This design was run with a modified .lib file in place of the original IHP SG13G2 PDK's. Gate delays, capacitances and power were changed (see the excerpt below), so these are not the results of the original IHP SG13G2. The PDK's .lef, .gds and wire RC files are unchanged.

--- config.mk ---
export PLATFORM = ihp-sg13g2
export DESIGN_NAME = pc_sequencer
export DESIGN_NICKNAME = d
export VERILOG_FILES = /design/src/rtl/pc_sequencer.sv
export SDC_FILE = /design/constraint.sdc
export NUM_CORES = 1
export LEC_CHECK = 0
export ABC_AREA = 1
export BUFFER_PORTS_ARGS = -buffer_cell sg13g2_buf_4
export CAP_MARGIN = 20
export CORE_ASPECT_RATIO = 0.7
export CORE_MARGIN = 20
export CORE_UTILIZATION = 45
export DETAILED_ROUTE_END_ITERATION = 7
export LIB_FILES = /design/modified/sg13g2_stdcell_typ_1p20V_25C.lib
export PLACE_DENSITY = 0.82
export SLEW_MARGIN = 20
export SYNTH_ARGS = -nofsm -noshare
export SYNTH_HDL_FRONTEND = slang
export SYNTH_SLANG_ARGS = --single-unit
--- constraint.sdc ---
create_clock -name clk -period 1.9 [get_ports clk]
set_input_delay 0.57 -clock clk [delete_from_list [all_inputs] [get_ports clk]]
set_output_delay 0.57 -clock clk [all_outputs]
set_load 0.02 [all_outputs]
--- src/rtl/pc_sequencer.sv ---
// Fetch PC sequencer: sequential advance, branch/trap redirect with flush bubbles,
// stall hold and halt/resume. All outputs are registered.
module pc_sequencer #(
  parameter logic [31:0] RESET_VECTOR = 32'h0000_0000,
  parameter logic [31:0] TRAP_VECTOR  = 32'h0000_0080,
  parameter int unsigned BUNDLE_BYTES = 8,
  parameter int unsigned FLUSH_CYCLES = 2
) (
  input  logic        clk,
  input  logic        reset,
  input  logic        stall,
  input  logic        branch_taken,
  input  logic [31:0] branch_target,
  input  logic        trap,
  input  logic        halt_req,
  input  logic        resume,
  output logic [31:0] pc,
  output logic        pc_valid,
  output logic        flush,
  output logic [31:0] epc,
  output logic        misaligned,
  output logic        halted
);

  // state  | meaning
  // BOOT   | one idle cycle after reset, inputs ignored
  // RUN    | issuing fetches, pc_valid high
  // FLUSH  | squashing wrong-path bundles after a redirect
  // HALTED | fetch stopped until resume or trap
  typedef enum logic [1:0] {
    S_BOOT   = 2'd0,
    S_RUN    = 2'd1,
    S_FLUSH  = 2'd2,
    S_HALTED = 2'd3
  } state_t;

  localparam logic [31:0] ALIGN_MASK = 32'(BUNDLE_BYTES - 1);
  localparam logic [31:0] PC_STEP    = 32'(BUNDLE_BYTES);
  localparam logic [2:0]  CNT_LOAD   = 3'(FLUSH_CYCLES - 1);

  state_t      state_q, state_d;
  logic [31:0] pc_q, pc_d;
  logic [31:0] epc_q, epc_d;
  logic [2:0]  cnt_q, cnt_d;
  logic        pc_valid_q, pc_valid_d;
  logic        flush_q, flush_d;
  logic        misaligned_q, misaligned_d;
  logic        halted_q, halted_d;

  always_ff @(posedge clk or negedge reset) begin
    if (!reset) begin
      state_q      <= S_BOOT;
      pc_q         <= RESET_VECTOR;
      epc_q        <= 32'h0;
      cnt_q        <= 3'd0;
      pc_valid_q   <= 1'b0;
      flush_q      <= 1'b0;
      misaligned_q <= 1'b0;
      halted_q     <= 1'b0;
    end else begin
      state_q      <= state_d;
      pc_q         <= pc_d;
      epc_q        <= epc_d;
      cnt_q        <= cnt_d;
      pc_valid_q   <= pc_valid_d;
      flush_q      <= flush_d;
      misaligned_q <= misaligned_d;
      halted_q     <= halted_d;
    end
  end

  always_comb begin
    state_d      = state_q;
    pc_d         = pc_q;
    epc_d        = epc_q;
    cnt_d        = cnt_q;
    misaligned_d = 1'b0;

    unique case (state_q)
      S_BOOT: state_d = S_RUN;

      S_RUN: begin
        if (trap) begin
          epc_d   = pc_q;
          pc_d    = TRAP_VECTOR;
          cnt_d   = CNT_LOAD;
          state_d = S_FLUSH;
        end else if (branch_taken) begin
          pc_d         = branch_target & ~ALIGN_MASK;
          misaligned_d = (branch_target & ALIGN_MASK) != 32'h0;
          cnt_d        = CNT_LOAD;
          state_d      = S_FLUSH;
        end else if (halt_req) begin
          state_d = S_HALTED;
        end else if (!stall) begin
          pc_d = pc_q + PC_STEP;
        end
      end

      // A trap here re-vectors without overwriting the original epc.
      S_FLUSH: begin
        if (trap) begin
          pc_d  = TRAP_VECTOR;
          cnt_d = CNT_LOAD;
        end else if (cnt_q == 3'd0) begin
          state_d = S_RUN;
        end else begin
          cnt_d = cnt_q - 3'd1;
        end
      end

      S_HALTED: begin
        if (trap) begin
          epc_d   = pc_q;
          pc_d    = TRAP_VECTOR;
          cnt_d   = CNT_LOAD;
          state_d = S_FLUSH;
        end else if (resume) begin
          state_d = S_RUN;
        end
      end

      default: state_d = S_BOOT;
    endcase

    pc_valid_d = (state_d == S_RUN);
    flush_d    = (state_d == S_FLUSH);
    halted_d   = (state_d == S_HALTED);
  end

  assign pc         = pc_q;
  assign pc_valid   = pc_valid_q;
  assign flush      = flush_q;
  assign epc        = epc_q;
  assign misaligned = misaligned_q;
  assign halted     = halted_q;

endmodule

--- ihp-sg13g2_excerpts/config.mk ---
# Excerpt of ihp-sg13g2/config.mk
# The design's config.mk overrides what is set with ?=.
export DONT_USE_CELLS += \
sg13g2_lgcp_1 \
sg13g2_sighold \
sg13g2_slgcp_1 \
sg13g2_dfrbp_2
export IO_PLACER_V ?= Metal2
export IO_PLACER_H ?= Metal3
export MIN_ROUTING_LAYER    ?= Metal2
export MAX_ROUTING_LAYER    ?= Metal5
--- ihp-sg13g2_excerpts/tech.lef ---
# Excerpt of ihp-sg13g2/lef/sg13g2_tech.lef
LAYER Metal2
  TYPE ROUTING ;
  DIRECTION VERTICAL ;
  PITCH 0.48 ;
  WIDTH 0.20 ;
END Metal2
LAYER Metal3
  TYPE ROUTING ;
  DIRECTION HORIZONTAL ;
  PITCH 0.42 ;
  WIDTH 0.20 ;
END Metal3
LAYER Metal4
  TYPE ROUTING ;
  DIRECTION VERTICAL ;
  PITCH 0.48 ;
  WIDTH 0.20 ;
END Metal4
LAYER Metal5
  TYPE ROUTING ;
  DIRECTION HORIZONTAL ;
  PITCH 0.42 ;
  WIDTH 0.20 ;
END Metal5
# Excerpt of ihp-sg13g2/lef/sg13g2_stdcell.lef
SITE CoreSite
  CLASS CORE ;
  SIZE 0.48 BY 3.78 ;
END CoreSite
--- ihp-sg13g2_excerpts/setRC.tcl ---
# Excerpt of ihp-sg13g2/setRC.tcl
# Resistance in kohm and capacitance in pF, per um of wire. Final timing uses extracted values instead.
set_layer_rc -layer Metal2 -resistance 2.53519E-03 -capacitance 1.69121E-04
set_layer_rc -layer Metal3 -resistance 1.54329E-03 -capacitance 1.82832E-04
set_layer_rc -layer Metal4 -resistance 6.31424E-04 -capacitance 1.66454E-04
set_layer_rc -layer Metal5 -resistance 6.84051E-04 -capacitance 8.57431E-05
set_wire_rc -signal -resistance 2.07259E-03 -capacitance 1.73072E-04
set_wire_rc -clock -resistance 2.48603E-03 -capacitance 1.44812E-04
--- ihp-sg13g2_excerpts/modified/cells.lib ---
/* modified .lib: these are not the original PDK's values */
/* An excerpt, not the whole library; the values are the modified ones that the flow read. Cells:
   for some kinds of gate, the type with the most instances after synthesis of the first run. It
   also covers part of the worst setup path after layout of the first run. Some of that path's arcs
   have their delay table, with only the index points near the path's slews and loads. Further
   tables are examples, with their first few index points only. Everything else is left out. */
/* /design/modified/sg13g2_stdcell_typ_1p20V_25C.lib (modified) */
library (sg13g2_stdcell_typ_1p20V_25C) {
  delay_model : table_lookup;
  capacitive_load_unit (1,pf);
  leakage_power_unit : "1pW";
  time_unit : "1ns";
  voltage_unit : "1V";
  nom_voltage : 1.2;
  power_lut_template (POWER_7x7ds1) {
    variable_1 : input_transition_time;
    variable_2 : total_output_net_capacitance;
  }
  lu_table_template (TIMING_DELAY_7x7ds1) {
    variable_1 : input_net_transition;
    variable_2 : total_output_net_capacitance;
  }
  power_lut_template (passive_POWER_7x1ds1) {
    variable_1 : input_transition_time;
  }
  cell (sg13g2_a21o_1) {
    area : 12.7008;
    cell_leakage_power : 375.162;
    pin (X) {
      direction : "output";
      function : "((A1*A2)+B1)";
      timing () {
        related_pin : "A1";
        timing_sense : positive_unate;
        timing_type : combinational;
        cell_rise (TIMING_DELAY_7x7ds1) {
          index_1 ("0.0186, 0.0966");
          index_2 ("0.001, 0.0234");
          values ( \
            "0.104192, 0.195383", \
            "0.150469, 0.241822" \
          );
        }
      }
    }
    pin (A1) {
      direction : "input";
      capacitance : 0.00312522;
    }
    pin (A2) {
      direction : "input";
      capacitance : 0.00322844;
    }
    pin (B1) {
      direction : "input";
      capacitance : 0.00302637;
    }
  }
  cell (sg13g2_buf_1) {
    area : 7.2576;
    cell_leakage_power : 119.142;
    pin (X) {
      direction : "output";
      function : "A";
      timing () {
        related_pin : "A";
        timing_sense : positive_unate;
        timing_type : combinational;
        cell_rise (TIMING_DELAY_7x7ds1) {
          index_1 ("0.0186, 0.0966, 0.174");
          index_2 ("0.001, 0.0234, 0.039");
          values ( \
            "0.0710723, 0.1649, 0.227214", \
            "0.118653, 0.213396, 0.275811", \
            "0.148417, 0.244214, 0.30651" \
          );
        }
      }
    }
    pin (A) {
      direction : "input";
      capacitance : 0.00217285;
    }
  }
  cell (sg13g2_dfrbpq_1) {
    area : 48.9888;
    cell_leakage_power : 1158.87;
    pin (Q) {
      direction : "output";
      function : "IQ";
    }
    pin (CLK) {
      direction : "input";
      capacitance : 0.0034898;
      internal_power () {
        rise_power (passive_POWER_7x1ds1) {
          index_1 ("0.0186, 0.0966, 0.174");
          values ( \
            "0.00684902, 0.00660951, 0.00662588" \
          );
        }
      }
    }
    pin (D) {
      direction : "input";
      capacitance : 0.00178872;
    }
    pin (RESET_B) {
      direction : "input";
      capacitance : 0.00640919;
    }
    ff (IQ,IQN) {
      clear : "RESET_B'";
      clocked_on : "CLK";
      next_state : "D";
    }
  }
  cell (sg13g2_dfrbpq_2) {
    area : 50.8032;
    pin (Q) {
      direction : "output";
      function : "IQ";
      timing () {
        related_pin : "CLK";
        timing_sense : non_unate;
        timing_type : rising_edge;
        cell_rise (TIMING_DELAY_7x7ds1) {
          index_1 ("0.0186, 0.0966");
          index_2 ("0.001, 0.0468");
          values ( \
            "0.212698, 0.303841", \
            "0.260386, 0.351517" \
          );
        }
      }
    }
    pin (CLK) {
      direction : "input";
      capacitance : 0.00350162;
    }
    pin (D) {
      direction : "input";
      capacitance : 0.00179333;
    }
    pin (RESET_B) {
      direction : "input";
      capacitance : 0.00646471;
    }
    ff (IQ,IQN) {
      clear : "RESET_B'";
      clocked_on : "CLK";
      next_state : "D";
    }
  }
  cell (sg13g2_inv_1) {
    area : 5.4432;
    cell_leakage_power : 117.816;
    pin (Y) {
      direction : "output";
      function : "!(A)";
      timing () {
        related_pin : "A";
        timing_sense : negative_unate;
        timing_type : combinational;
        cell_rise (TIMING_DELAY_7x7ds1) {
          index_1 ("0.0186, 0.0966, 0.174");
          index_2 ("0.001, 0.0234, 0.039");
          values ( \
            "0.0226212, 0.0933866, 0.140951", \
            "0.0438167, 0.140117, 0.189576", \
            "0.0544052, 0.177133, 0.232361" \
          );
        }
      }
    }
    pin (A) {
      direction : "input";
      capacitance : 0.00361299;
    }
  }
  cell (sg13g2_inv_2) {
    area : 7.2576;
    pin (Y) {
      direction : "output";
      function : "!(A)";
      timing () {
        related_pin : "A";
        timing_sense : negative_unate;
        timing_type : combinational;
        cell_rise (TIMING_DELAY_7x7ds1) {
          index_1 ("0.0186, 0.0966, 0.174, 0.3294, 0.6408");
          index_2 ("0.001, 0.0468");
          values ( \
            "0.01967, 0.0927323", \
            "0.0370299, 0.139388", \
            "0.0454592, 0.176116", \
            "0.0555217, 0.233296", \
            "0.0668395, 0.315764" \
          );
        }
      }
    }
    pin (A) {
      direction : "input";
      capacitance : 0.00715035;
    }
  }
  cell (sg13g2_mux2_1) {
    area : 18.144;
    cell_leakage_power : 320.241;
    pin (X) {
      direction : "output";
      function : "(!S*A0)+(S*A1)";
      timing () {
        related_pin : "A0";
        timing_sense : positive_unate;
        timing_type : combinational;
        cell_rise (TIMING_DELAY_7x7ds1) {
          index_1 ("0.0186, 0.0966, 0.174");
          index_2 ("0.001, 0.0234");
          values ( \
            "0.087094, 0.164946", \
            "0.126244, 0.204463", \
            "0.152886, 0.232089" \
          );
        }
      }
    }
    pin (A0) {
      direction : "input";
      capacitance : 0.00369813;
    }
    pin (A1) {
      direction : "input";
      capacitance : 0.00383653;
    }
    pin (S) {
      direction : "input";
      capacitance : 0.00671691;
    }
  }
  cell (sg13g2_nand2_1) {
    area : 7.2576;
    cell_leakage_power : 159.241;
    pin (Y) {
      direction : "output";
      function : "!(A*B)";
      timing () {
        related_pin : "A";
        timing_sense : negative_unate;
        timing_type : combinational;
        cell_rise (TIMING_DELAY_7x7ds1) {
          index_1 ("0.0186, 0.0966, 0.174, 0.3294");
          index_2 ("0.001, 0.0234");
          values ( \
            "0.0249898, 0.0955463", \
            "0.0480762, 0.142464", \
            "0.0595972, 0.179639", \
            "0.0740684, 0.237254" \
          );
        }
        cell_fall (TIMING_DELAY_7x7ds1) {
          index_1 ("0.0186, 0.0966");
          index_2 ("0.001, 0.0234, 0.039");
          values ( \
            "0.0331642, 0.136556, 0.206671", \
            "0.0582243, 0.182159, 0.253195" \
          );
        }
      }
      internal_power () {
        related_pin : "B";
        rise_power (POWER_7x7ds1) {
          index_1 ("0.0186, 0.0966, 0.174");
          index_2 ("0.001, 0.0234, 0.039");
          values ( \
            "0.00187979, 0.00202197, 0.00199818", \
            "0.00173278, 0.00189078, 0.00189579", \
            "0.00184489, 0.00183136, 0.00186712" \
          );
        }
      }
    }
    pin (A) {
      direction : "input";
      capacitance : 0.00285707;
    }
    pin (B) {
      direction : "input";
      capacitance : 0.00294834;
    }
  }
  cell (sg13g2_nand2_2) {
    area : 10.8864;
    pin (Y) {
      direction : "output";
      function : "!(A*B)";
      timing () {
        related_pin : "B";
        timing_sense : negative_unate;
        timing_type : combinational;
        cell_fall (TIMING_DELAY_7x7ds1) {
          index_1 ("0.0186, 0.0966, 0.174");
          index_2 ("0.001, 0.0468, 0.078");
          values ( \
            "0.0368938, 0.146504, 0.219645", \
            "0.063091, 0.187168, 0.261097", \
            "0.0777989, 0.221873, 0.299152" \
          );
        }
      }
    }
    pin (A) {
      direction : "input";
      capacitance : 0.0055357;
    }
    pin (B) {
      direction : "input";
      capacitance : 0.005656;
    }
  }
  cell (sg13g2_nand3_1) {
    area : 9.072;
    pin (Y) {
      direction : "output";
      function : "!(A*B*C)";
      timing () {
        related_pin : "A";
        timing_sense : negative_unate;
        timing_type : combinational;
        cell_fall (TIMING_DELAY_7x7ds1) {
          index_1 ("0.0186, 0.0966, 0.174");
          index_2 ("0.001, 0.0234, 0.039");
          values ( \
            "0.0483226, 0.198267, 0.300637", \
            "0.0763627, 0.238789, 0.341741", \
            "0.0941965, 0.277562, 0.382551" \
          );
        }
      }
    }
    pin (A) {
      direction : "input";
      capacitance : 0.00285097;
    }
    pin (B) {
      direction : "input";
      capacitance : 0.0029794;
    }
    pin (C) {
      direction : "input";
      capacitance : 0.00294938;
    }
  }
  cell (sg13g2_o21ai_1) {
    area : 9.072;
    cell_leakage_power : 258.346;
    pin (Y) {
      direction : "output";
      function : "!((A1+A2)*B1)";
      timing () {
        related_pin : "A1";
        timing_sense : negative_unate;
        timing_type : combinational;
        cell_rise (TIMING_DELAY_7x7ds1) {
          index_1 ("0.0186, 0.0966, 0.174");
          index_2 ("0.001, 0.0234");
          values ( \
            "0.0648363, 0.216918", \
            "0.0924879, 0.248351", \
            "0.110467, 0.275252" \
          );
        }
      }
      internal_power () {
        related_pin : "B1";
        rise_power (POWER_7x7ds1) {
          index_1 ("0.0186, 0.0966, 0.174");
          index_2 ("0.001, 0.0234, 0.039");
          values ( \
            "0.00131187, 0.00170969, 0.00170378", \
            "0.00119306, 0.00152686, 0.00155704", \
            "0.00130792, 0.0014148, 0.00152043" \
          );
        }
      }
    }
    pin (A1) {
      direction : "input";
      capacitance : 0.0043493;
    }
    pin (A2) {
      direction : "input";
      capacitance : 0.00430937;
    }
    pin (B1) {
      direction : "input";
      capacitance : 0.00414042;
    }
  }
  cell (sg13g2_or2_1) {
    area : 9.072;
    cell_leakage_power : 144.768;
    pin (X) {
      direction : "output";
      function : "(A+B)";
      timing () {
        related_pin : "A";
        timing_sense : positive_unate;
        timing_type : combinational;
        cell_rise (TIMING_DELAY_7x7ds1) {
          index_1 ("0.0186, 0.0966");
          index_2 ("0.001, 0.0234, 0.039");
          values ( \
            "0.057494, 0.124788, 0.169089", \
            "0.095401, 0.163229, 0.207584" \
          );
        }
      }
    }
    pin (A) {
      direction : "input";
      capacitance : 0.00234531;
    }
    pin (B) {
      direction : "input";
      capacitance : 0.00218226;
    }
  }
  cell (sg13g2_tielo) {
    area : 7.2576;
    cell_leakage_power : 94.2922;
    pin (L_LO) {
      direction : "output";
      function : "0";
    }
  }
}
(results with the modified .lib)
=== Word level (Yosys, flattened, before mapping) ===
Cells that the tools add are included.

* Bits of input ports: 39
* Bits in registers: 73
* Word-level logic and storage cells: 55
* Output and inout bits: 68

* Eq/ne operators: 12
* Mux-type cells: 23
* Reductions and logical operators: 10
* Add/subtract/negate cells: 2

{| class="wikitable"
|+ Operators with widths
! operator !! count
|-
| $mux W32 || 5
|-
| $pmux W32 S2 || 1
|-
| $add A32 B4 Y32 const B || 1
|-
| $reduce_bool A32 Y1 || 1
|-
| $mux W3 || 5
|-
| $mux W2 || 7
|-
| $pmux W3 S3 || 1
|-
| $eq A2 B2 Y1 const B || 4
|-
| $ne A4 B4 Y1 const B || 2
|-
| $pmux W2 S4 || 1
|-
| $reduce_and A4 Y1 || 2
|-
| $ne A3 B3 Y1 const B || 2
|-
| $eq A2 B1 Y1 const B || 2
|-
| $reduce_or A2 Y1 || 2
|-
| $logic_not A3 Y1 || 1
|-
| $mux W1 || 3
|-
| $reduce_bool A3 Y1 || 1
|-
| $sub A3 B1 Y3 const B || 1
|-
| $logic_not A2 Y1 || 1
|-
| $ne A2 B1 Y1 const B || 1
|-
| $ne A2 B2 Y1 const B || 1
|-
| $reduce_and A2 Y1 || 1
|-
| $reduce_bool A2 Y1 || 1
|}

=== Depth between registers and ports, before layout ===
Gate-level depths: netlist of the first run.

* Depth in word-level cells: 6
* Depth in mapped cells: 18
* Mapped depth without buffers: 18

=== Least setup slack after synthesis of the first run ===
Ideal clock, no wire load.

* Kind: register to register
* Start: reg pc_q[3] (netlist: pc[3])
* End: reg pc_q[31] (netlist: pc[31])
* Cell stages (with the launch flop): 19
* Buffers on the path: 0
* Setup slack: -0.305 ns
* Required time: 1.752 ns
* Data arrival time: 2.057 ns
* Library setup time: 0.148 ns
* Period minus slack after synthesis: 2.205 ns
* Cells stage by stage: dfrbpq_1 nand2_2 inv_2 nand4_1 inv_2 nand4_1 inv_1 nand4_1 inv_2 nand4_1 inv_2 nand4_1 inv_2 nand3_1 nand2_1 nand3_1 nand2_1 nand2_1 inv_1

* Longest elaborated chain between the ends: 6

{| class="wikitable"
|+ RTL lines
! element !! RTL line !! text
|-
| start, declared || 42 || <nowiki>logic [31:0] pc_q, pc_d;</nowiki>
|-
| start signal, assigned || 62 || <nowiki>pc_q <= pc_d;</nowiki>
|-
| $add A32 B4 Y32 || 96 || <nowiki>pc_d = pc_q + PC_STEP;</nowiki>
|-
| $mux W32 || 95 || <nowiki>end else if (!stall) begin</nowiki>
|-
| $mux W32 || 93 || <nowiki>end else if (halt_req) begin</nowiki>
|-
| $mux W32 || 88 || <nowiki>end else if (branch_taken) begin</nowiki>
|-
| $mux W32 || 83 || <nowiki>if (trap) begin</nowiki>
|-
| $pmux W32 S2 || 79 || <nowiki>unique case (state_q)</nowiki>
|}

Every way passes these cells. The select of a mux whose other input is x is not followed.
A chain may end at the register's enable or synchronous reset.

=== Worst setup path after layout of the first run ===
* Start: reg pc_q[4] (netlist: pc[4])
* End: reg pc_q[31] (netlist: pc[31])

The elaborated chain is that of the path after synthesis.

=== Use of the excerpt's cells after synthesis of the first run ===
{| class="wikitable"
|+ Instances and area
! library cell !! count !! area of all instances (um2)
|-
| nand2_1 || 107 || 776.6
|-
| inv_1 || 81 || 440.9
|-
| o21ai_1 || 71 || 644.1
|-
| dfrbpq_1 || 67 || 3282.2
|-
| nand3_1 || 56 || 508.0
|-
| buf_1 || 21 || 152.4
|-
| a21o_1 || 5 || 63.5
|-
| inv_2 || 5 || 36.3
|-
| mux2_1 || 2 || 36.3
|-
| nand2_2 || 1 || 10.9
|-
| or2_1 || 1 || 9.1
|-
| tielo || 1 || 7.3
|-
| types not in the excerpt (4) || 17 || 177.7
|-
| all cells || 435 || 6145.3
|}

=== Slew, load and delay along the final worst setup path of the first run ===
Extracted parasitics: loads include the wires, and delays are computed at the effective capacitance, not at the whole load.

* Kind: register to register
* Launch clock arrival: 0.4243 ns

{| class="wikitable"
|+ Arc by arc
! library cell !! arc !! edges !! input wire delay (ns) !! input transition (ns) !! load (pF) !! cell delay (ns) !! output arrival (ns)
|-
| dfrbpq_2 || CLK to Q || rise to rise || 0.0000 || 0.0440 || 0.0094 || 0.2448 || 0.6692
|-
| nand2_2 || B to Y || rise to fall || 0.0000 || 0.0428 || 0.0074 || 0.0608 || 0.7301
|-
| inv_2 || A to Y || fall to rise || 0.0000 || 0.0413 || 0.0072 || 0.0357 || 0.7658
|-
| nand4_1 || A to Y || rise to fall || 0.0001 || 0.0280 || 0.0118 || 0.1616 || 0.9275
|-
| inv_2 || A to Y || fall to rise || 0.0001 || 0.1768 || 0.0069 || 0.0625 || 0.9902
|-
| nand4_1 || A to Y || rise to fall || 0.0001 || 0.0509 || 0.0071 || 0.1291 || 1.1193
|-
| inv_1 || A to Y || fall to rise || 0.0001 || 0.1250 || 0.0083 || 0.0820 || 1.2014
|-
| nand4_1 || A to Y || rise to fall || 0.0001 || 0.0647 || 0.0124 || 0.1822 || 1.3838
|-
| inv_2 || A to Y || fall to rise || 0.0002 || 0.1896 || 0.0073 || 0.0650 || 1.4490
|-
| nand4_1 || A to Y || rise to fall || 0.0001 || 0.0534 || 0.0120 || 0.1744 || 1.6234
|-
| inv_2 || A to Y || fall to rise || 0.0002 || 0.1909 || 0.0135 || 0.0835 || 1.7070
|-
| nand4_1 || A to Y || rise to fall || 0.0002 || 0.0672 || 0.0103 || 0.1645 || 1.8717
|-
| inv_2 || A to Y || fall to rise || 0.0001 || 0.1692 || 0.0143 || 0.0822 || 1.9540
|-
| nand3_1 || A to Y || rise to fall || 0.0002 || 0.0656 || 0.0108 || 0.1340 || 2.0882
|-
| nand2_1 || A to Y || fall to rise || 0.0000 || 0.1376 || 0.0064 || 0.0800 || 2.1682
|-
| nand3_1 || A to Y || rise to fall || 0.0001 || 0.0616 || 0.0046 || 0.0890 || 2.2573
|-
| nand2_1 || A to Y || fall to rise || 0.0000 || 0.0740 || 0.0036 || 0.0517 || 2.3090
|-
| nand2_1 || A to Y || rise to fall || 0.0000 || 0.0392 || 0.0043 || 0.0559 || 2.3649
|-
| inv_1 || A to Y || fall to rise || 0.0000 || 0.0431 || 0.0022 || 0.0337 || 2.3986
|}

* Data arrival time: 2.3987 ns
* Required time: 2.1830 ns
* Setup slack: -0.2156 ns

(results with the modified .lib)
==> results_dict.tcl, run 1 <==
set metrics [dict create \
    status "finished with violations" \
    violations "fanout limit, setup timing" \
    yosysSeqAreaShare 0.534 \
    rows 25 \
    port_buffers 100 \
    hold_violations 0 \
    ys_seq_elements 67 \
    synth_comb_area_leader "simple AND/OR/NAND/NOR gates" \
    drv_cap 0 \
    max_freq_ghz 0.473 \
    worstPathMaxFanout 3 \
    internal_power_mw 3.39 \
    syn_avg_cell_area_um2 14.1 \
    p_per_area_mw_per_mm2 612 \
    layout_commonest_cell "buf_4" \
    syn_to_final_growth_pct 50.5 \
    clkTransAtPathRegs_ns 0.04 \
    pwr-share-clk 0.259 \
    final-seq-area_mm2 0.00329 \
    finalWorstPathRequiredPeriod_ns 2.12 \
    grt.overflow.total 0 \
    root_buffer "buf_8" \
    ir_drop_mv 8.22 \
    power_leakage_nw 534 \
    grt_pass1_wl_um 23300 \
    synthXorXnorAreaFrac 0 \
    core_mm2 0.0132 \
    firstDrtPassIters 4 \
    fin_util 0.703 \
    dieArea_mm2 0.0248 \
    combPwrFrac 0.395 \
    crit_type "register to register" \
    hold_class "register to register" \
    worstMarginPinSlew_ns 0.395 \
    ant_nets 0 \
    setup_viol 6 \
    initial_core_util 0.467 \
    cts_sinks 67 \
    netlist-cell-type-count 16 \
    drive_gt1_frac 0.269 \
    remaining_drc_errors 0 \
    maxSlewViolCount 0 \
    required_ns 2.18 \
    r2r_cells 18 \
    fillCellCount 589 \
    die_width_um 180 \
    via_per_inst 5.51 \
    final_nets 660 \
    grt_pass1_vias 3682 \
    power.share.switching 0.402 \
    p_seq_frac 0.346 \
    synth-simple-area-share 0.235 \
    grt.total_usage 0.0823 \
    clock_skew_ns 0.00247 \
    drv_fanout 1 \
    fin_ws_ns -0.216 \
    power_switching_mw 2.27 \
    syn_area_mm2 0.00615 \
    gp_congestion 0.563 \
    final_cells 632 \
    synth_cells 435 \
    ys_warn_count 1 \
    muxShareOfSynthArea 0.00591 \
    multi_input_area_mm2 0.00222 \
    reg2reg_slack_ns -0.22 \
    slew_headroom 0.842 \
    grt_setup_unrepaired "yes" \
    hold_depth 2 \
    final_cell_mix "buf_4, nand2_1, inv_1, o21ai_1, dfrbpq_1" \
    end_kind "register" \
    cp.arrival_ns 2.40 \
    htreeDepth 4 \
    pin_count 107 \
    dpl.hpwl_um 11800 \
    n_tap_cell 0 \
    vias 3481 \
    die_y_um 138 \
    num_antenna_cells 0 \
    clk_latency_ns 0.43 \
    cts_tree "built" \
    clockBufferDepth 2 \
    routedWlPerCell_um 23.5 \
    cts_made_buffers 17 \
    synth_compound_area_frac 0.119 \
    grt_max_degree 17 \
    start_kind "register" \
    routed_wl_um 14900 \
    finalCritPeriodShare 1.11 \
    first_iter_violations 179 \
    grt_antenna_before_repair 0 \
    place_inst 598 \
]
==> metrics by stage <==
stage | setup slack, ns | total power [mW] | hold WS [ns] | TNS (ns) | instance area, um2
after global routing | -0.499 | 6.04 | 0.363 | -3.86 | 9250
after CTS | -0.233 | 5.71 | 0.362 | -1.02 | 9240
after floorplan | -0.224 | 3.16 | 0.326 | -0.885 | 6200
after detailed placement | -0.270 | 4.19 | 0.345 | -2.68 | 8280
after global placement | -0.0977 | 4.11 | 0.339 | -0.437 | 8270
final | -0.216 | 5.66 | 0.362 | -0.839 | 9250
==> worst max-delay path, stage by stage (launching register included) <==
cell and delay, ns:
dfrbpq_2 0.24, nand2_2 0.06, inv_2 0.04, nand4_1 0.16, inv_2 0.06, nand4_1 0.13
inv_1 0.08, nand4_1 0.18, inv_2 0.07, nand4_1 0.17, inv_2 0.08, nand4_1 0.16
inv_2 0.08, nand3_1 0.13, nand2_1 0.08, nand3_1 0.09, nand2_1 0.05, nand2_1 0.06
inv_1 0.03
==> registers in the layout (all words and copies together), names as in the netlist <==
register,flops
flush,1
cnt_q,3
misaligned,1
pc,29
pc_valid,1
state_q,2
epc,29
halted,1
==> power groups by stage <==
stage                     Sequential [mW]  Combinational [mW]  Clock [mW]
after floorplan                      2.28               0.881           0
final                                1.96                2.24        1.47
after CTS                            1.96                2.25        1.49
after detailed placement             1.97                2.22           0
after global routing                 2.00                2.48        1.56
after global placement               1.96                2.15           0
==> logic make-up (layout without fill, tap and decap cells) <==
logic type / after synthesis / in the layout
AOI/OAI and AO/OA: 78 / 78
buffers and inverters: 108 / 300
DFF: 67 / 67
muxes: 2 / 2
other: 1 / 6
and+or+nand+nor: 179 / 179
==> final timing paths <==
kind / start / to
setup / recovery: pc[4] / pc[31]
hold / removal: cnt_q[2] / cnt_q[2]
setup reg to reg: pc[4] / pc[31]
hold reg to reg: cnt_q[2] / cnt_q[2]
max in group asynchronous: reset / state_q[0]
min in group asynchronous: reset / pc[27]
==> final cells by class <==
cell class                      count  area share
Sequential cell                    67       0.355
Multi-Input combinational cell    259       0.240
Tie cell                            6     0.00471
Timing Repair Buffer              184       0.247
Inverter                           86      0.0518
Clock buffer                       30       0.101
==> synthesized netlist by cell type (all sizes together) <==
library cell,number,area [um2]
nand2,108,787
inv,86,477
o21ai,71,644
dfrbpq,67,3280
nand3,56,508
buf,22,167
nand4,8,87.1
nand2b,6,54.4
a21o,5,63.5
a22oi,2,21.7
mux2,2,36.3
or2,1,9.07
tielo,1,7.26
==> per-layer routing <==
layer | wire length, um | track usage | up-vias
Metal5 | 34 | 0 | -
Metal4 | 540 | 0.00107 | 3
Metal3 | 7180 | 0.143 | 95
Metal2 | 7110 | 0.189 | 1568
Metal1 | - | - | 1815
==> timing repair <==
action,in CTS,in global routing
gates resized for setup,2,2
pin swaps,1,2
hold buffers,0,0
setup buffers,5,4
endpoints found under the setup margin,7,17
(Power assumes the default switching activity.)
==> run 2, diff against run 1 <==
--- a/config.mk
+++ b/config.mk
@@ -13,7 +13,8 @@
 export CORE_UTILIZATION = 45
 export DETAILED_ROUTE_END_ITERATION = 7
 export LIB_FILES = /design/modified/sg13g2_stdcell_typ_1p20V_25C.lib
-export PLACE_DENSITY = 0.82
+export PLACE_DENSITY_LB_ADDON = 0.25
+export SKIP_LAST_GASP = 1
 export SLEW_MARGIN = 20
 export SYNTH_ARGS = -nofsm -noshare
 export SYNTH_HDL_FRONTEND = slang
(results with the modified .lib)
==> results_dict.tcl, run 2 (synthesized netlist as in run 1, its figures left out) <==
set metrics [dict create \
    status "finished with violations" \
    violations "fanout limit, setup timing" \
    p_per_area_mw_per_mm2 617 \
    ant_nets 0 \
    grt.overflow.total 0 \
    dpl.hpwl_um 11700 \
    finalWorstPathRequiredPeriod_ns 2.09 \
    grt.total_usage 0.0814 \
    hold_class "register to register" \
    worstMarginPinSlew_ns 0.399 \
    ir_drop_mv 11.0 \
    rows 25 \
    grt_setup_unrepaired "yes" \
    via_per_inst 5.38 \
    gp_congestion 0.530 \
    post-place-ws_ns -0.211 \
    required_ns 2.19 \
    slew_headroom 0.841 \
    finalCritPeriodShare 1.10 \
    maxSlewViolCount 0 \
    hold_violations 0 \
    drv_fanout 1 \
    clkTransAtPathRegs_ns 0.05 \
    setup_viol 6 \
    drv_cap 0 \
    num_antenna_cells 0 \
    root_buffer "buf_8" \
    vias 3358 \
    first_iter_violations 211 \
    remaining_drc_errors 0 \
    finalInstanceArea_mm2 0.00911 \
    routedWlPerCell_um 23.5 \
    max_freq_ghz 0.479 \
    syn_to_final_growth_pct 48.2 \
    grt_antenna_before_repair 0 \
    n_tap_cell 0 \
    final-seq-area_mm2 0.00329 \
    die_y_um 138 \
    initial_core_util 0.467 \
    firstDrtPassIters 4 \
    grt_pass1_wl_um 22900 \
    final_cell_mix "buf_4, nand2_1, inv_1, o21ai_1, dfrbpq_1" \
    grt_pass1_vias 3546 \
    cts_tree "built" \
    clockBufferDepth 2 \
    die_width_um 180 \
    power_leakage_nw 530 \
    dieArea_mm2 0.0248 \
    final_nets 652 \
    placed_area_mm2 0.00812 \
    cts_sinks 67 \
    end_kind "register" \
    cts.hold.buffers_added 0 \
    htreeDepth 4 \
    port_buffers 100 \
    fin_ws_ns -0.188 \
    multi_input_area_mm2 0.00223 \
    routed_wl_um 14700 \
    drive_gt1_frac 0.264 \
    crit_type "register to register" \
    fillCellCount 642 \
    clk_latency_ns 0.43 \
    cts_made_buffers 17 \
    cp.arrival_ns 2.37 \
    worstPathMaxFanout 3 \
    pin_count 107 \
    core_mm2 0.0132 \
    layout_commonest_cell "buf_4" \
    start_kind "register" \
    clock_skew_ns 0.00412 \
    grt_max_degree 17 \
]
## run 2: cell count changes in the layout (fill, tap and decap cells not counted)
cell,change
buf_2,-2
nand2_1,-1
buf_4,+2
buf_1,-2
buf_8,-6
nand2_2,+1
## run 2: layout make-up
cell class	instances	area share
Inverter	86	0.0526
Clock buffer	30	0.103
Multi-Input combinational cell	259	0.244
Tie cell	6	0.00478
Timing Repair Buffer	176	0.235
Sequential cell	67	0.361
## run 2: critical path: stages, from the launching register on
cell	delay, ns
dfrbpq_2	0.25
nand2_2	0.06
inv_2	0.03
nand4_1	0.15
inv_2	0.06
nand4_1	0.14
inv_1	0.08
nand4_1	0.19
inv_2	0.06
nand4_1	0.18
inv_2	0.08
nand4_1	0.19
inv_2	0.09
nand3_1	0.12
nand2_1	0.06
nand3_1	0.07
nand2_1	0.05
nand2_1	0.05
inv_1	0.04
## run 2: per-layer routing
layer   part of all wire  routed length [um]  vias to the layer above  track usage
Metal3              0.49                7190                       54        0.145
Metal4             0.018                 258                        0            0
Metal2              0.49                7210                     1511        0.184
Metal5                 0                   0                        -            0
Metal1                 -                   -                     1793            -
## run 2: final timing paths
| kind | from | end | slack [ns] | depth (start not counted) |
|---|---|---|---|---|
| max | pc[4] | pc[31] | -0.19 | 18 |
| min in group asynchronous | reset | epc[28] | 0.45 | 1 |
| min reg2reg | cnt_q[2] | cnt_q[2] | 0.36 | 2 |
| max reg2reg | pc[4] | pc[31] | -0.19 | 18 |
| min | cnt_q[2] | cnt_q[2] | 0.36 | 2 |
| max in group asynchronous | reset | epc[11] | 0.88 | 3 |
## run 2: timing repair
item / CTS / global route
setup endpoints to repair: 7 / 16
gates resized for setup: 1 / 2
endpoints found under the hold margin: 0 / 0
setup buffers: 4 / 1
pin swaps: 5 / 3
## run 2: per-stage QoR
step	TNS [ns]	cells	util	power [mW]	hold slack (ns)
global placement	-0.461	589	0.618	4.08	0.344
detailed placement	-1.74	589	0.618	4.15	0.340
CTS	-1.09	623	0.691	5.66	0.357
global route	-3.46	624	0.693	5.99	0.372
finish	-0.822	624	0.693	5.62	0.355
floorplan	-0.885	440	-	3.16	0.326
## run 2: where the power goes
part,internal [mW],switching [mW]
Combinational,0.750,1.43
Clock,0.912,0.565
Sequential,1.70,0.266
==> run 3, diff against run 2 <==
--- a/config.mk
+++ b/config.mk
@@ -5,7 +5,7 @@
 export SDC_FILE = /design/constraint.sdc
 export NUM_CORES = 1
 export LEC_CHECK = 0
-export ABC_AREA = 1
+export ABC_AREA = 0
 export BUFFER_PORTS_ARGS = -buffer_cell sg13g2_buf_4
 export CAP_MARGIN = 20
 export CORE_ASPECT_RATIO = 0.7
(results with the modified .lib)
==> results_dict.tcl, run 3 <==
set metrics [dict create \
    cts_tree "built" \
    crit_path_top_delay_cell "dfrbpq_1" \
    netlist.area_leader.share 0.534 \
    via_per_inst 6.08 \
    clock_skew_ns 0.00792 \
    n_tap_cell 0 \
    yosysMostFrequentCell "dfrbpq_1" \
    rows 25 \
    layout_commonest_cell "buf_4" \
    crit_type "register to register" \
    whs_endpoint "pc[18]" \
    reg2reg_from "pc[12]" \
    root_buffer "buf_8" \
    final_nets 573 \
    hold_class "input pin to register" \
    crit_family "simple AND/OR/NAND/NOR gates" \
    grt_pass1_wl_um 23700 \
    grt.total_usage 0.0848 \
    hold_depth 3 \
    finalWorstPathRequiredPeriod_ns 1.83 \
    final_cell_mix "buf_4, dfrbpq_1, o21ai_1, buf_1, nand2_1" \
    worst-path-buf-inv 2 \
    grt_antenna_before_repair 0 \
    cts_sinks 67 \
    initial_core_util 0.467 \
    drive_gt1_frac 0.310 \
    crit_path_cell_trace "nand4_1 > buf_4 > nor4_2 > buf_2 > nand4_1 > nor3_1 > o21ai_1" \
    status "finished with violations" \
    reg2reg_slack_ns 0.07 \
    fillCellCount 573 \
    placed_area_mm2 0.00810 \
    crit_start "pc[12]" \
    worstPathMaxFanout 4 \
    required_ns 2.17 \
    synth_cells 361 \
    start_kind "register" \
    finalInstanceArea_mm2 0.00912 \
    die_width_um 180 \
    netlist-cell-type-count 30 \
    dpl.hpwl_um 12100 \
    syn_area_mm2 0.00615 \
    core_mm2 0.0132 \
    synth_top_cells_by_area "dfrbpq_1, o21ai_1, mux2_1" \
    cts_made_buffers 17 \
    rr_endpoint "pc[31]" \
    setup_viol 0 \
    power_leakage_nw 548 \
    grt_pass1_vias 3464 \
    clockBufferDepth 2 \
    gp_congestion 0.542 \
    yosysSeqAreaShare 0.534 \
    ys_warn_count 1 \
    fin_util 0.693 \
    synthTopCellsByCount "dfrbpq_1, o21ai_1, nand2_1" \
    slew_headroom 0.834 \
    routedWlPerCell_um 28.5 \
    max_freq_ghz 0.546 \
    cp.arrival_ns 2.11 \
    whs_ns 0.340 \
    pin_count 107 \
    min_from "branch_target[18]" \
    syn_to_final_growth_pct 48.3 \
    num_antenna_cells 0 \
    violations "fanout limit" \
    r2r_cells 7 \
    crit_top_cell "nand4_1" \
    htreeDepth 4 \
    clkTransAtPathRegs_ns 0.04 \
    ir_drop_mv 4.42 \
    setup_tns_ns 0 \
    syn_avg_cell_area_um2 17.0 \
    worstMarginPinSlew_ns 0.417 \
    first_iter_violations 209 \
    cts.hold.buffers_added 0 \
    drv_fanout 1 \
    die_y_um 138 \
    grt_max_degree 17 \
    hold_violations 0 \
    remaining_drc_errors 0 \
    ys_seq_elements 67 \
    routed_wl_um 15600 \
    p_per_area_mw_per_mm2 460 \
    port_buffers 100 \
    yosysTopAreaCell "dfrbpq_1" \
    ant_nets 0 \
    maxSlewViolCount 0 \
    finalCritPeriodShare 0.964 \
    vias 3312 \
    synthFlopType "dfrbpq_1" \
    end_kind "register" \
    dieArea_mm2 0.0248 \
    drv_cap 0 \
    max_stage_delay_ns 0.30 \
    firstDrtPassIters 4 \
    clk_latency_ns 0.43 \
    grt.overflow.total 0 \
]
-- run 3: logic make-up after synthesis --
family | synth area share
AO/OA/AOI/OAI | 0.146
buffers and inverters | 0.0555
flip-flops | 0.534
multiplexers | 0.0682
other | 0.00118
AND/OR/NAND/NOR | 0.195
-- run 3: stage by stage --
stage / cells / setup slack, ns / power [mW]
floorplan: 366 / 0.00436 / 2.20
global placement: 509 / -0.0130 / 2.72
detailed placement: 509 / -0.0461 / 2.75
CTS: 541 / 0.000728 / 4.23
global route: 545 / -0.0604 / 4.41
finish: 545 / 0.0680 / 4.20
-- run 3: power by group --
group	internal [mW]	switching [mW]
Sequential	1.44	0.157
Combinational	0.427	0.703
Clock	0.912	0.556
-- run 3: worst max-delay path by stage --
stage,endpoint,slack (ns),depth (start not counted)
after floorplan,pc[31],0.004,6
after global placement,pc[11],-0.01,6
after detailed placement,pc[26],-0.05,6
after CTS,pc[31],0.0007,5
after global routing,pc[31],-0.06,7
final,pc[31],0.07,7
-- run 3: layer usage --
metal | part of all wire | GRT usage | wire [um]
Metal5 | 0 | 0 | 0
Metal3 | 0.48 | 0.147 | 7490
Metal4 | 0.033 | 0 | 506
Metal2 | 0.49 | 0.196 | 7560
-- run 3: cell type report --
class                           instances  area [um2]  area share
Clock buffer                           30         938       0.103
Inverter                               16        87.1     0.00955
Multi-Input combinational cell        248        2530       0.277
Tie cell                                6        43.5     0.00477
Timing Repair Buffer                  178        2240       0.245
Sequential cell                        67        3290       0.361
-- run 3: worst reg2reg max path, stage delays in order (launching register included) --
cell and delay, ns:
dfrbpq_1 0.30, nand4_1 0.14, buf_4 0.17, nor4_2 0.25, buf_2 0.23, nand4_1 0.21, nor3_1 0.26, o21ai_1 0.11
-- run 3: repair_timing --
action	in CTS	in global routing
setup endpoints to repair	8	13
gates cloned	0	0
pin swaps	3	4
gates resized for setup	0	1
setup buffers	2	4
